<file path="src/rtl/carregador_pkg.sv">
// Shared types, default sizes and the block-length rule for the HD program loader.
package carregador_pkg;
    localparam int BLOCK_SIZE_DEF = 200;
    localparam int NUM_BLOCKS_DEF = 8;
    localparam int LEN_W          = 32;

    typedef enum logic [2:0] {
        ST_IDLE   = 3'd0,
        ST_CHECK  = 3'd1,
        ST_STREAM = 3'd2,
        ST_DRAIN  = 3'd3,
        ST_FINISH = 3'd4
    } estado_t;

    // A block is loadable only if it is non-empty and fits inside its reserved HD area.
    function automatic logic len_ok(input logic [LEN_W-1:0] len, input logic [LEN_W-1:0] max_len);
        return (len != {LEN_W{1'b0}}) && (len <= max_len);
    endfunction
endpackage

</file>
<file path="src/rtl/carregador_programa_hd_tabela.sv">
// Per-block length table: one synchronous write port, one asynchronous read port,
// cleared by the synchronous reset.
module tabela_tamanho_blocos
    import carregador_pkg::*;
#(
    parameter int ADDR_W     = 32,
    parameter int NUM_BLOCKS = NUM_BLOCKS_DEF,
    parameter int IDX_W      = 3
) (
    input  logic              clk,
    input  logic              reset,
    input  logic              wr_en,
    input  logic [IDX_W-1:0]  wr_idx,
    input  logic [ADDR_W-1:0] wr_len,
    input  logic [IDX_W-1:0]  rd_idx,
    output logic [ADDR_W-1:0] rd_len
);
    logic [ADDR_W-1:0] tab_q [NUM_BLOCKS];
    logic [ADDR_W-1:0] tab_d [NUM_BLOCKS];

    // Next table contents: the addressed entry takes the written length.
    always_comb begin
        for (int i = 0; i < NUM_BLOCKS; i++) begin
            if (wr_en && (int'(wr_idx) == i)) begin
                tab_d[i] = wr_len;
            end else begin
                tab_d[i] = tab_q[i];
            end
        end
    end

    // Read mux; indices beyond the table read as an empty block.
    always_comb begin
        rd_len = {ADDR_W{1'b0}};
        for (int i = 0; i < NUM_BLOCKS; i++) begin
            if (int'(rd_idx) == i) begin
                rd_len = tab_q[i];
            end else begin
                rd_len = rd_len;
            end
        end
    end

    // Table storage.
    always_ff @(posedge clk) begin
        if (reset) begin
            for (int i = 0; i < NUM_BLOCKS; i++) begin
                tab_q[i] <= {ADDR_W{1'b0}};
            end
        end else begin
            tab_q <= tab_d;
        end
    end
endmodule

</file>
<file path="src/rtl/carregador_programa_hd.sv">
// Copies one HD block into instruction memory, one word per cycle, and reports
// completion or rejection/abort through one-cycle done/error pulses.
module carregador_programa_hd
    import carregador_pkg::*;
#(
    parameter int DATA_W     = 32,
    parameter int ADDR_W     = 32,
    parameter int BLOCK_SIZE = BLOCK_SIZE_DEF,
    parameter int NUM_BLOCKS = NUM_BLOCKS_DEF,
    parameter int IDX_W      = 3
) (
    input  logic              clk,
    input  logic              reset,
    input  logic              start,
    input  logic [IDX_W-1:0]  block_num,
    input  logic [ADDR_W-1:0] dest_base,
    input  logic              abort,
    input  logic              cfg_we,
    input  logic [IDX_W-1:0]  cfg_idx,
    input  logic [ADDR_W-1:0] cfg_len,
    output logic              hd_rd_en,
    output logic [ADDR_W-1:0] hd_addr,
    input  logic [DATA_W-1:0] hd_data,
    output logic              imem_we,
    output logic [ADDR_W-1:0] imem_addr,
    output logic [DATA_W-1:0] imem_data,
    output logic              busy,
    output logic              done,
    output logic              error,
    output logic [ADDR_W-1:0] words_loaded
);
    estado_t           state_q, state_d;
    logic [ADDR_W-1:0] hd_base_q, hd_base_d;
    logic [ADDR_W-1:0] dest_q, dest_d;
    logic [ADDR_W-1:0] len_q, len_d;
    logic [ADDR_W-1:0] rd_cnt_q, rd_cnt_d;
    logic [ADDR_W-1:0] wr_cnt_q, wr_cnt_d;
    logic [ADDR_W-1:0] imem_addr_q, imem_addr_d;
    logic [ADDR_W-1:0] words_q, words_d;
    logic              imem_we_q, imem_we_d;
    logic              busy_q, busy_d;
    logic              done_q, done_d;
    logic              error_q, error_d;
    logic [ADDR_W-1:0] tbl_len_s;
    logic              rd_issue_s;

    tabela_tamanho_blocos #(
        .ADDR_W    (ADDR_W),
        .NUM_BLOCKS(NUM_BLOCKS),
        .IDX_W     (IDX_W)
    ) u_tabela (
        .clk   (clk),
        .reset (reset),
        .wr_en (cfg_we),
        .wr_idx(cfg_idx),
        .wr_len(cfg_len),
        .rd_idx(block_num),
        .rd_len(tbl_len_s)
    );

    // abort must block the read in the very cycle it is raised, so the strobe is combinational.
    assign rd_issue_s   = (state_q == ST_STREAM) && !abort;
    assign hd_rd_en     = rd_issue_s;
    assign hd_addr      = rd_issue_s ? (hd_base_q + rd_cnt_q) : {ADDR_W{1'b0}};
    assign imem_we      = imem_we_q;
    assign imem_addr    = imem_addr_q;
    assign imem_data    = imem_we_q ? hd_data : {DATA_W{1'b0}};
    assign busy         = busy_q;
    assign done         = done_q;
    assign error        = error_q;
    assign words_loaded = words_q;

    // Next-state, counters, write pipeline and status pulses.
    always_comb begin
        state_d     = state_q;
        hd_base_d   = hd_base_q;
        dest_d      = dest_q;
        len_d       = len_q;
        rd_cnt_d    = rd_cnt_q;
        wr_cnt_d    = wr_cnt_q + (imem_we_q ? {{(ADDR_W-1){1'b0}}, 1'b1} : {ADDR_W{1'b0}});
        words_d     = words_q;
        done_d      = 1'b0;
        error_d     = 1'b0;
        // Each issued read turns into exactly one write on the following cycle.
        imem_we_d   = rd_issue_s;
        imem_addr_d = rd_issue_s ? (dest_q + rd_cnt_q) : {ADDR_W{1'b0}};

        case (state_q)
            ST_IDLE: begin
                if (start) begin
                    hd_base_d = ADDR_W'(block_num) * ADDR_W'(BLOCK_SIZE);
                    dest_d    = dest_base;
                    len_d     = tbl_len_s;
                    words_d   = {ADDR_W{1'b0}};
                    // Rejection is flagged so the error pulse lands in the CHECK cycle itself.
                    error_d   = !len_ok(LEN_W'(tbl_len_s), LEN_W'(BLOCK_SIZE));
                    state_d   = ST_CHECK;
                end else begin
                    state_d   = ST_IDLE;
                end
            end
            ST_CHECK: begin
                rd_cnt_d = {ADDR_W{1'b0}};
                wr_cnt_d = {ADDR_W{1'b0}};
                if (!len_ok(LEN_W'(len_q), LEN_W'(BLOCK_SIZE))) begin
                    state_d = ST_IDLE;
                end else if (abort) begin
                    error_d = 1'b1;
                    words_d = {ADDR_W{1'b0}};
                    state_d = ST_FINISH;
                end else begin
                    state_d = ST_STREAM;
                end
            end
            ST_STREAM: begin
                if (abort) begin
                    error_d = 1'b1;
                    words_d = wr_cnt_d;
                    state_d = ST_FINISH;
                end else if (rd_cnt_q == (len_q - {{(ADDR_W-1){1'b0}}, 1'b1})) begin
                    state_d = ST_DRAIN;
                end else begin
                    rd_cnt_d = rd_cnt_q + {{(ADDR_W-1){1'b0}}, 1'b1};
                end
            end
            ST_DRAIN: begin
                words_d = wr_cnt_d;
                state_d = ST_FINISH;
                if (abort) begin
                    error_d = 1'b1;
                end else begin
                    done_d  = 1'b1;
                end
            end
            ST_FINISH: begin
                state_d = ST_IDLE;
            end
            default: begin
                state_d = ST_IDLE;
            end
        endcase

        busy_d = (state_d != ST_IDLE);
    end

    // State and datapath registers.
    always_ff @(posedge clk) begin
        if (reset) begin
            state_q     <= ST_IDLE;
            hd_base_q   <= {ADDR_W{1'b0}};
            dest_q      <= {ADDR_W{1'b0}};
            len_q       <= {ADDR_W{1'b0}};
            rd_cnt_q    <= {ADDR_W{1'b0}};
            wr_cnt_q    <= {ADDR_W{1'b0}};
            imem_addr_q <= {ADDR_W{1'b0}};
            words_q     <= {ADDR_W{1'b0}};
            imem_we_q   <= 1'b0;
            busy_q      <= 1'b0;
            done_q      <= 1'b0;
            error_q     <= 1'b0;
        end else begin
            state_q     <= state_d;
            hd_base_q   <= hd_base_d;
            dest_q      <= dest_d;
            len_q       <= len_d;
            rd_cnt_q    <= rd_cnt_d;
            wr_cnt_q    <= wr_cnt_d;
            imem_addr_q <= imem_addr_d;
            words_q     <= words_d;
            imem_we_q   <= imem_we_d;
            busy_q      <= busy_d;
            done_q      <= done_d;
            error_q     <= error_d;
        end
    end
endmodule

</file>
<file path="config.mk">
export PLATFORM = asap7
export DESIGN_NAME = carregador_programa_hd
export DESIGN_NICKNAME = d
export VERILOG_FILES = /design/src/rtl/carregador_pkg.sv /design/src/rtl/carregador_programa_hd_tabela.sv /design/src/rtl/carregador_programa_hd.sv
export SDC_FILE = /design/constraint.sdc
export NUM_CORES = 1
export LEC_CHECK = 0
export ABC_CLOCK_PERIOD_IN_PS = 2150
export BUFFER_PORTS_ARGS = -buffer_cell BUFx2_ASAP7_75t_R
export CORE_MARGIN = 3
export CORE_UTILIZATION = 40
export CORNER = WC
export DETAILED_ROUTE_END_ITERATION = 7
export GPL_TIMING_DRIVEN = 1
export SLEW_MARGIN = 10
export SYNTH_ARGS = -nofsm -noshare
export SYNTH_HDL_FRONTEND = slang
export SYNTH_SLANG_ARGS = --single-unit
</file>
<file path="constraint.sdc">
# times in ps, capacitances in fF
create_clock -name clk -period 2150 [get_ports clk]
set_input_delay 107.5 -clock clk [delete_from_list [all_inputs] [get_ports clk]]
set_output_delay 107.5 -clock clk [all_outputs]
set_load 2 [all_outputs]
</file>
==> flow_summary.toml, run 1 <==
[outcome]
status = "complete, no violations"

[worst_setup_path]
required_ps = 2043
ff2ff_path_depth = 10
endpoint_kind = "output pin"
path_cells = "MAJx2 -> MAJx2 -> MAJx2 -> MAJx2 -> MAJx2 -> MAJx2 -> INVx1 -> FAx1 -> OR3x1 -> OR2x2 -> OR3x1 -> OR3x1 -> OR3x1 -> AOI211x1 -> BUFx2"
path_depth = 15
slowest_delay_ps = 162
worstPathMaxFanout = 15
critPathBufInv = 2
cpMostUsedCell = "MAJx2"
worst_setup_path_start_kind = "flip-flop"
crit_slowest_cell = "DFFHQNx1"
worstPathArrival_ps = 1113
path_delay_family = "adder cells"
critPathKind = "flip-flop to output pin"

[timing]
tns_ps = 0
clock_skew_ps = 17.3
fin_crit_sh = 0.567
rsz0062_at_grt = "no"
relSlewSlack = 0.161
finalHoldViolations = 0
fin_crit_ps = 1220
clock.fmax_mhz = 820
worstMarginPinSlew_ps = 268
holdWs_ps = 11.5
setup_viol = 0
maxSlewViolCount = 0
worst_slack_ps = 930

[floorplan]
core-area_sq_um = 911
rows = 111
initial_core_util = 0.407
fp.dieH_um = 36.5
die_area_sq_um = 1330
die_w_um = 36.5
io_pins = 240

[placement]
gp_congestion = 0.555
io_buffers = 239
place_inst = 2868
place_ws_ps = 1085
dp_hpwl_mm = 5.94

[clock_tree]
cts_made_buffers = 28
cts_root_buf = "BUFx8"
htree_levels = 1
clk_pin_slew_ps = 25
cts_tree = "built"
cts.sink_count = 462
cts_max_path_buffers = 3
post_cts_resized = 0
clock_latency_ps = 148

[synth]
syn_avg_cell_area_sq_um = 0.129
ys_warn_count = 1
seq_area_frac_synth = 0.363
yosys-top-cells-count = "BUFx2 (545), DFFHQNx1 (462), NAND2x1 (368)"
synthDistinctLibCells = 38
synth_area_sq_um = 371
ys_ff_latch = 462
synth_area_leaders = "DFFHQNx1 (36%), OA211x2 (11%), BUFx2 (11%)"
ys.flop_type = "DFFHQNx1"
synthCells = 2876
yosys.area.top_type = "DFFHQNx1"
async_flop_share = 0
syn_nets = 2988
synth_top_area_share = 0.363
synth.most_common_cell = "BUFx2"

[power_and_ir_drop]
p_leak_nw = 4950
p_per_area_nw_per_um2 = 1160
peakVddDrop_mv = 0.559

[finish]
antenna_cells = 0
syn_to_final_growth_pct = 0.585
fill_cells = 4204
fin_util = 0.410
nets = 2745
post_route_cells_drive_above_1_share = 0.424
final_cells = 2933

[global_route]
grtUsageTotal = 0.0736
overflow = 0
grt_pass1_wl_mm = 12.7
grt_max_degree = 115
grt_pass1_vias = 21500

[min_path]
hold_path.class = "primary input to flip-flop"
holdPathStages = 2

[flow_run]
max-cap-violations = 0

[route]
dr.pass1.iters = 6
wl_per_cell_um = 2.94
viasPerCell = 8.28
drt-initial-drc-count = 440
num_vias = 24300
drc = 0
final_antenna_net_count = 0
wirelength_mm = 8.61
cell families (layout without fill, tap and decap cells):
group / count (synthesis) / count (layout) / synth area share
buffers and inverters: 693 / 472 / 0.127
xor gates and xnor gates: 131 / 131 / 0.0566
adders and majority gates: 43 / 43 / 0.0162
DFF: 462 / 462 / 0.363
AOI/OAI and AO/OA: 655 / 655 / 0.219
and+or+nand+nor: 892 / 892 / 0.218
cell usage in the layout (no fill, tap or decap), types with 6 or more instances in the layout:
| cell | count |
|---|---|
| BUFx10 | 6 |
| OA21x2 | 52 |
| AO221x1 | 6 |
| BUFx5 | 10 |
| NOR2x1 | 41 |
| OR3x1 | 74 |
| BUFx16f | 28 |
| BUFx2 | 264 |
| AND5x1 | 18 |
| OR2x2 | 49 |
| OR5x1 | 17 |
| DFFHQNx1 | 462 |
| XNOR2x2 | 67 |
| AOI22x1 | 6 |
| OAI22x1 | 121 |
| XOR2x2 | 64 |
| AO21x1 | 31 |
| NAND2x1 | 368 |
| AOI211x1 | 21 |
| MAJx2 | 38 |
| OA22x2 | 20 |
| INVx1 | 133 |
| OR4x1 | 53 |
| NAND3x1 | 6 |
| OAI21x1 | 26 |
| OA211x2 | 347 |
| AND4x1 | 37 |
| BUFx3 | 10 |
| AOI21x1 | 6 |
| INVx3 | 7 |
| AND2x2 | 140 |
| AND3x1 | 85 |
sequential cells by signal (all words and copies together) (netlist names):
signal,flops
imem_we,1
error,1
hd_base_q,7
busy,1
rd_cnt_q,32
state_q,3
done,1
imem_addr,32
u_tabela.tab_q,256
len_q,32
words_loaded,32
wr_cnt_q,32
dest_q,32
stage by stage:
step / total power, W / cell area (sq um)
after global placement: 0.000274 / 359
after CTS: 0.000435 / 372
final: 0.000434 / 373
after detailed placement: 0.000275 / 359
after global routing: 0.000445 / 373
after floorplan: 0.000273 / 371
path summary, 6_finish.rpt:
check,slack [ps],startpoint,end
max,930,rd_cnt_q[4]$_SDFFE_PP0P_,hd_addr[26]
min,11,dest_base[29],dest_q[29]$_SDFFE_PP0P_
max reg2reg,1290,len_q[1]$_SDFFE_PP0P_,rd_cnt_q[30]$_SDFFE_PP0P_
min reg2reg,97,words_loaded[23]$_SDFFE_PP0P_,words_loaded[23]$_SDFFE_PP0P_
layout make-up:
class | count | area (sq um) | area share
Multi-Input combinational cell | 1721 | 189 | 0.507
Sequential cell | 462 | 135 | 0.361
Inverter | 135 | 5.96 | 0.0160
Tap cell | 278 | 8.11 | 0.0217
Clock buffer | 39 | 11.2 | 0.0299
Timing Repair Buffer | 285 | 21.9 | 0.0585
Clock inverter | 13 | 2.10 | 0.00562
layer usage:
layer	wire [um]	track usage	up-vias
M1	-	-	9161
M4	905	0.0231	150
M6	0	0	0
M7	0	0	-
M2	3610	0.183	13600
M5	306	0.0162	0
M3	3790	0.137	1359
what timing repair did:
item | in CTS | in global routing
hold buffers | 0 | 11
endpoints found under the hold margin | 0 | 11
setup buffers | 0 | 0
power breakdown:
| group | switching [W] | internal [W] | leakage, nW | total (W) |
|---|---|---|---|---|
| Sequential | 0.00000707 | 0.000209 | 1200 | 0.000217 |
| Combinational | 0.0000242 | 0.0000239 | 3490 | 0.0000516 |
| Clock | 0.0000748 | 0.0000896 | 264 | 0.000165 |
| Total | 0.000106 | 0.000323 | 4950 | 0.000434 |
Note: power is estimated with default switching activity, not from simulation.
==> run 2: changes to the inputs <==
--- a/config.mk
+++ b/config.mk
@@ -5,7 +5,7 @@
 export SDC_FILE = /design/constraint.sdc
 export NUM_CORES = 1
 export LEC_CHECK = 0
-export ABC_CLOCK_PERIOD_IN_PS = 2150
+export ABC_CLOCK_PERIOD_IN_PS = 1180
 export BUFFER_PORTS_ARGS = -buffer_cell BUFx2_ASAP7_75t_R
 export CORE_MARGIN = 3
 export CORE_UTILIZATION = 40
==> constraint.sdc (replaced) <==
# times in ps, capacitances in fF
create_clock -name clk -period 1180 [get_ports clk]
set_input_delay 59 -clock clk [delete_from_list [all_inputs] [get_ports clk]]
set_output_delay 59 -clock clk [all_outputs]
set_load 2 [all_outputs]
==> run 2 against run 1 <==
Net effect: utilization up 0.97 points; worst hold slack worse by 5.6 ps; total power up 85%; setup slack worse by 880 ps; count of clock-buffer cells in the layout grew 8; global-route usage up 0.073 points; non-clock buffer count increased by 124; largest cell class unchanged; largest power group unchanged; highest routed layer unchanged.
==> flow_summary.toml, run 2 (same netlist as run 1, synthesis figures left out) <==
[worst_setup_path]
critPathKind = "flip-flop to output pin"
worstPathArrival_ps = 1069
r2r_start = "len_q[1]$_SDFFE_PP0P_"
worstPathMaxFanout = 7
reg2reg_to = "rd_cnt_q[6]$_SDFFE_PP0P_"
r2r_setup_slack_ps = 329
endpoint_kind = "output pin"
endpoint = "hd_addr[26]"
crit_start = "hd_base_q[6]$_SDFFE_PP0P_"
ff2ff_path_depth = 10
required_ps = 1121
worst_setup_path_start_kind = "flip-flop"

[timing]
setup_viol = 0
clock.fmax_mhz = 886
rsz0062_at_grt = "no"
relSlewSlack = 0.203
worstMarginPinSlew_ps = 255
clock_skew_ps = 18.5
finalHoldViolations = 0
fin_crit_ps = 1128
tns_ps = 0
holdWs_ps = 5.86
maxSlewViolCount = 0
worst_slack_ps = 51.8
fin_crit_sh = 0.956

[flow_run]
max-cap-violations = 0

[power_and_ir_drop]
p_leak_nw = 5090
p_per_area_nw_per_um2 = 2100
sw_frac_of_total = 0.237
peakVddDrop_mv = 1.54
power_frac_seq = 0.492
p_comb_frac = 0.120
p_int_w = 0.000608
pwr-share-clk = 0.388
p_switching_w = 0.000190

[floorplan]
core-area_sq_um = 911
io_pins = 240
initial_core_util = 0.407
die_area_sq_um = 1330
rows = 111
fp.dieH_um = 36.5
die_w_um = 36.5

[min_path]
hold_path.class = "primary input to flip-flop"

[global_route]
grt_pass1_wl_mm = 12.8
overflow = 0
grt_max_degree = 124
grt_pass1_vias = 21900
grtUsageTotal = 0.0743

[route]
viasPerCell = 8.17
dr.pass1.iters = 4
final_antenna_net_count = 0
wirelength_mm = 8.73
drc = 0
num_vias = 25000
wl_per_cell_um = 2.86
drt-initial-drc-count = 462

[clock_tree]
clock_latency_ps = 148
clk_pin_slew_ps = 25
cts_max_path_buffers = 3
htree_levels = 1
cts_root_buf = "BUFx8"
cts_tree = "built"
post-cts-setup-buffer-count = 0
cts_made_buffers = 28
cts.sink_count = 462

[finish]
regMostFlops = "u_tabela.tab_q"
antenna_cells = 0
largest_reg_flops = 256
nets = 2869
seqCellArea_sq_um = 135
fill_cells = 4205
layout_commonest_cell = "DFFHQNx1"
syn_to_final_growth_pct = 2.97
multiInputGateArea_sq_um = 189
final_cell_mix = "DFFHQNx1 (462), BUFx2 (393), NAND2x1 (368), OA211x2 (347), AND2x2 (140)"
post_route_cells_drive_above_1_share = 0.449

[placement]
io_buffers = 239
place_ws_ps = 204
dp_hpwl_mm = 5.93
gp_congestion = 0.545

[outcome]
status = "complete, no violations"
==> run 2: cell count changes in the layout (fill, tap and decap cells not counted), sizes merged <==
cell,change
CKINVDC,-4
BUF,+132
INV,-4
==> run 2: layout make-up <==
cell class                 instances  area share
multi-input combinational       1721       0.496
sequential                       462       0.352
timing repair buffer             409      0.0806
clock buffer                      47      0.0333
tap                              278      0.0212
inverter                         135      0.0156
clock inverter                     5     0.00114
==> run 2: through the flow <==
stage	utilization	power, W	instances	cell area, sq um
3_3_place_gp	0.394	0.000496	2875	359
4_1_cts	0.418	0.000807	3046	381
3_5_place_dp	0.394	0.000497	2875	359
6_report	0.419	0.000804	3057	382
5_1_grt	0.419	0.000823	3057	382
2_1_floorplan	-	0.000493	2876	371
==> run 2: power groups by stage <==
stage / Combinational, W / Sequential [W] / Clock [W]
after floorplan: 0.0000879 / 0.000405 / 0
after global placement: 0.0000888 / 0.000407 / 0
after detailed placement: 0.0000896 / 0.000407 / 0
after CTS: 0.0000957 / 0.000395 / 0.000316
after global routing: 0.000101 / 0.000396 / 0.000327
final: 0.0000966 / 0.000395 / 0.000312
==> run 2: per-layer routing <==
layer  share of wire  global-route usage  vias up  routed length (um)
M1                 -                   -     9410                   -
M3              0.44               0.139     1413                3850
M6                 0                   0        0                   0
M5             0.032              0.0148        0                 276
M7                 0                   0        -                   0
M4              0.10              0.0224      144                 898
M2              0.42               0.186    14000                3700
==> run 2: critical path: stages, from the launching register on <==
cell and delay [ps]:
DFFHQNx1 110, OR2x2 55, MAJx2 45, MAJx2 49
MAJx2 46, MAJx2 48, MAJx2 45, MAJx2 42
INVx1 20, FAx1 52, OR3x1 70, OR2x2 54
OR3x1 80, OR3x1 77, OR3x1 60, AOI211x1 24
BUFx2 42
==> run 2: how the worst min path moves through the flow <==
stage / depth (start not counted) / slack [ps] / from / to
finish: 3 / 6 / cfg_len[25] / u_tabela.tab_q[217]$_SDFFE_PP0P_
global route: 3 / 0.09 / cfg_len[17] / u_tabela.tab_q[209]$_SDFFE_PP0P_
CTS: 3 / 0.09 / cfg_len[28] / u_tabela.tab_q[188]$_SDFFE_PP0P_
detailed placement: 3 / 97 / words_loaded[22]$_SDFFE_PP0P_ / words_loaded[22]$_SDFFE_PP0P_
global placement: 3 / 97 / words_loaded[22]$_SDFFE_PP0P_ / words_loaded[22]$_SDFFE_PP0P_
floorplan: 1 / 53 / reset / state_q[0]$_SDFF_PP0_
==> run 2: repair_timing <==
action / 4_1_cts / 5_1_grt
resized for setup: 0 / 0
hold buffers: 119 / 10
hold endpoints to repair: 296 / 37
==> run 3: changes to the inputs <==
==> constraint.sdc (replaced) <==
# times in ps, capacitances in fF
create_clock -name clk -period 1180 [get_ports clk]
set_input_delay 118 -clock clk [delete_from_list [all_inputs] [get_ports clk]]
set_output_delay 118 -clock clk [all_outputs]
set_load 2 [all_outputs]
==> run 3 against run 2 <==
Net effect: utilization down 1.0 points; clock skew down 0.055 ps; first-iteration DRC count up 20%; die area unchanged; fmax down 1.3%; setup slack worse by 14 ps; non-clock buffer count down 123; via count down 3.0%; total power down 2.8%; combinational power down 6.1%; wire length down 0.94%; critical path type unchanged.
==> flow_summary.toml, run 3 (same netlist as run 1, synthesis figures left out) <==
[timing]
maxSlewViolCount = 0
setup_viol = 0
holdWs_ps = 18.5
fin_crit_sh = 0.968
finalHoldViolations = 0
clock_skew_ps = 18.4
relSlewSlack = 0.180
clock.fmax_mhz = 875
tns_ps = 0
rsz0062_at_grt = "no"
fin_crit_ps = 1143
worstMarginPinSlew_ps = 262

[finish]
syn_to_final_growth_pct = 0.444
layout_commonest_cell = "DFFHQNx1"
largest_reg_flops = 256
regMostFlops = "u_tabela.tab_q"
antenna_cells = 0
fill_cells = 4188
final_cell_mix = "DFFHQNx1 (462), NAND2x1 (368), OA211x2 (347), BUFx2 (264), AND2x2 (140)"
final_cells = 2933
nets = 2746
post_route_cells_drive_above_1_share = 0.424

[worst_setup_path]
required_ps = 1062
path_cells = "OR2x2 -> MAJx2 -> MAJx2 -> MAJx2 -> MAJx2 -> MAJx2 -> MAJx2 -> INVx1 -> FAx1 -> OR3x1 -> OR2x2 -> OR3x2 -> OR3x1 -> BUFx6f -> NAND2x1 -> AND3x1 -> BUFx2"
reg2reg_to = "rd_cnt_q[23]$_SDFFE_PP0P_"
slowest_delay_ps = 84
cpMostUsedCell = "MAJx2"
endpoint_kind = "output pin"
worst_setup_path_start_kind = "flip-flop"
r2r_start = "len_q[1]$_SDFFE_PP0P_"
crit_start = "hd_base_q[6]$_SDFFE_PP0P_"
r2r_setup_slack_ps = 312
worstPathArrival_ps = 1025
crit_slowest_cell = "DFFHQNx1"
worstPathMaxFanout = 7
critPathKind = "flip-flop to output pin"
ff2ff_path_depth = 10

[route]
wirelength_mm = 8.65
wl_m3_mm = 3.76
m4_wirelength_um = 872
drc = 0
wirelength_m2_mm = 3.67
drt-initial-drc-count = 556
viasPerCell = 8.26
final_antenna_net_count = 0
wl_per_cell_um = 2.95
dr.pass1.iters = 4
num_vias = 24200

[floorplan]
die_w_um = 36.5
core-area_sq_um = 911
fp.dieH_um = 36.5
io_pins = 240
initial_core_util = 0.407
rows = 111
die_area_sq_um = 1330

[clock_tree]
cts_max_path_buffers = 3
htree_levels = 1
cts_made_buffers = 28
clk_pin_slew_ps = 25
cts.sink_count = 462
cts_tree = "built"
cts_root_buf = "BUFx8"
clock_latency_ps = 151

[global_route]
grt_pass1_wl_mm = 12.7
grt_pass1_vias = 21600
grt_max_degree = 110
overflow = 0
grtUsageTotal = 0.0742

[power_and_ir_drop]
totalPowerFinal_w = 0.000781
p_per_area_nw_per_um2 = 2100
p_leak_nw = 4960
peakVddDrop_mv = 1.06

[outcome]
status = "complete, no violations"

[placement]
gp_congestion = 0.555
place_inst = 2876
dp_hpwl_mm = 5.95
io_buffers = 239

[flow_run]
max-cap-violations = 0

[min_path]
hp-start = "dest_base[5]"
holdPathEnd = "dest_q[5]$_SDFFE_PP0P_"
holdPathStages = 2
hold_path.class = "primary input to flip-flop"
[run 3: cell types whose count changed in the layout (fill, tap and decap cells not counted), sizes merged]
cell     delta
BUF       -131
CKINVDC     +2
INV         +5
[run 3: metrics by stage]
step | worst slack [ps] | cell area [sq um] | utilization
floorplan | 197 | 371 | -
global placement | 145 | 359 | 0.394
detailed placement | 136 | 359 | 0.394
CTS | 9.55 | 372 | 0.408
global route | 3.18 | 373 | 0.409
finish | 37.4 | 373 | 0.409
[run 3: metal layers]
layer | up-vias | track usage | part of all wire
M6 | 0 | 0 | 0
M4 | 164 | 0.0216 | 0.10
M2 | 13500 | 0.186 | 0.42
M1 | 9163 | - | -
M5 | 4 | 0.0181 | 0.040
M7 | - | 0 | 0
M3 | 1344 | 0.137 | 0.43
[run 3: critical path: cells and delay by family, from the launching register on]
family	cells	cell delay (ps)
adder cells (fa/ha/maj)	7	324
flip-flops	1	84
buffers and inverters	3	92
AND/OR/NAND/NOR	7	375
[run 3: final cells by class]
| type | count | area, sq um | area share |
|---|---|---|---|
| timing repair buffer | 286 | 22.0 | 0.0590 |
| tap | 278 | 8.11 | 0.0217 |
| multi-input combinational | 1721 | 189 | 0.508 |
| sequential | 462 | 135 | 0.361 |
| clock inverter | 12 | 1.53 | 0.00411 |
| clock buffer | 39 | 11.1 | 0.0296 |
| inverter | 135 | 5.96 | 0.0160 |
[run 3: repair_timing]
action / 4_1_cts / 5_1_grt
setup buffers: 1 / 3
cloned: 0 / 0
hold buffers: 0 / 0
setup endpoints to repair: 5 / 2
pin swaps: 0 / 2
resized for setup: 0 / 1
[run 3: how the worst max path moves through the flow]
| stage | endpoint | slack (ps) |
|---|---|---|
| after floorplan | hd_addr[22] | 197 |
| after CTS | hd_addr[26] | 10 |
| after detailed placement | hd_addr[26] | 136 |
| after global placement | hd_addr[26] | 145 |
| after global routing | hd_addr[18] | 3 |
| final | hd_addr[18] | 37 |
[run 3: power breakdown]
part           switching [W]  leakage [nW]  internal, W  total (W)
sequential         0.0000128          1200     0.000381   0.000395
combinational      0.0000440          3500    0.0000432  0.0000907
clock               0.000134           258     0.000161   0.000296
total               0.000191          4960     0.000585   0.000781
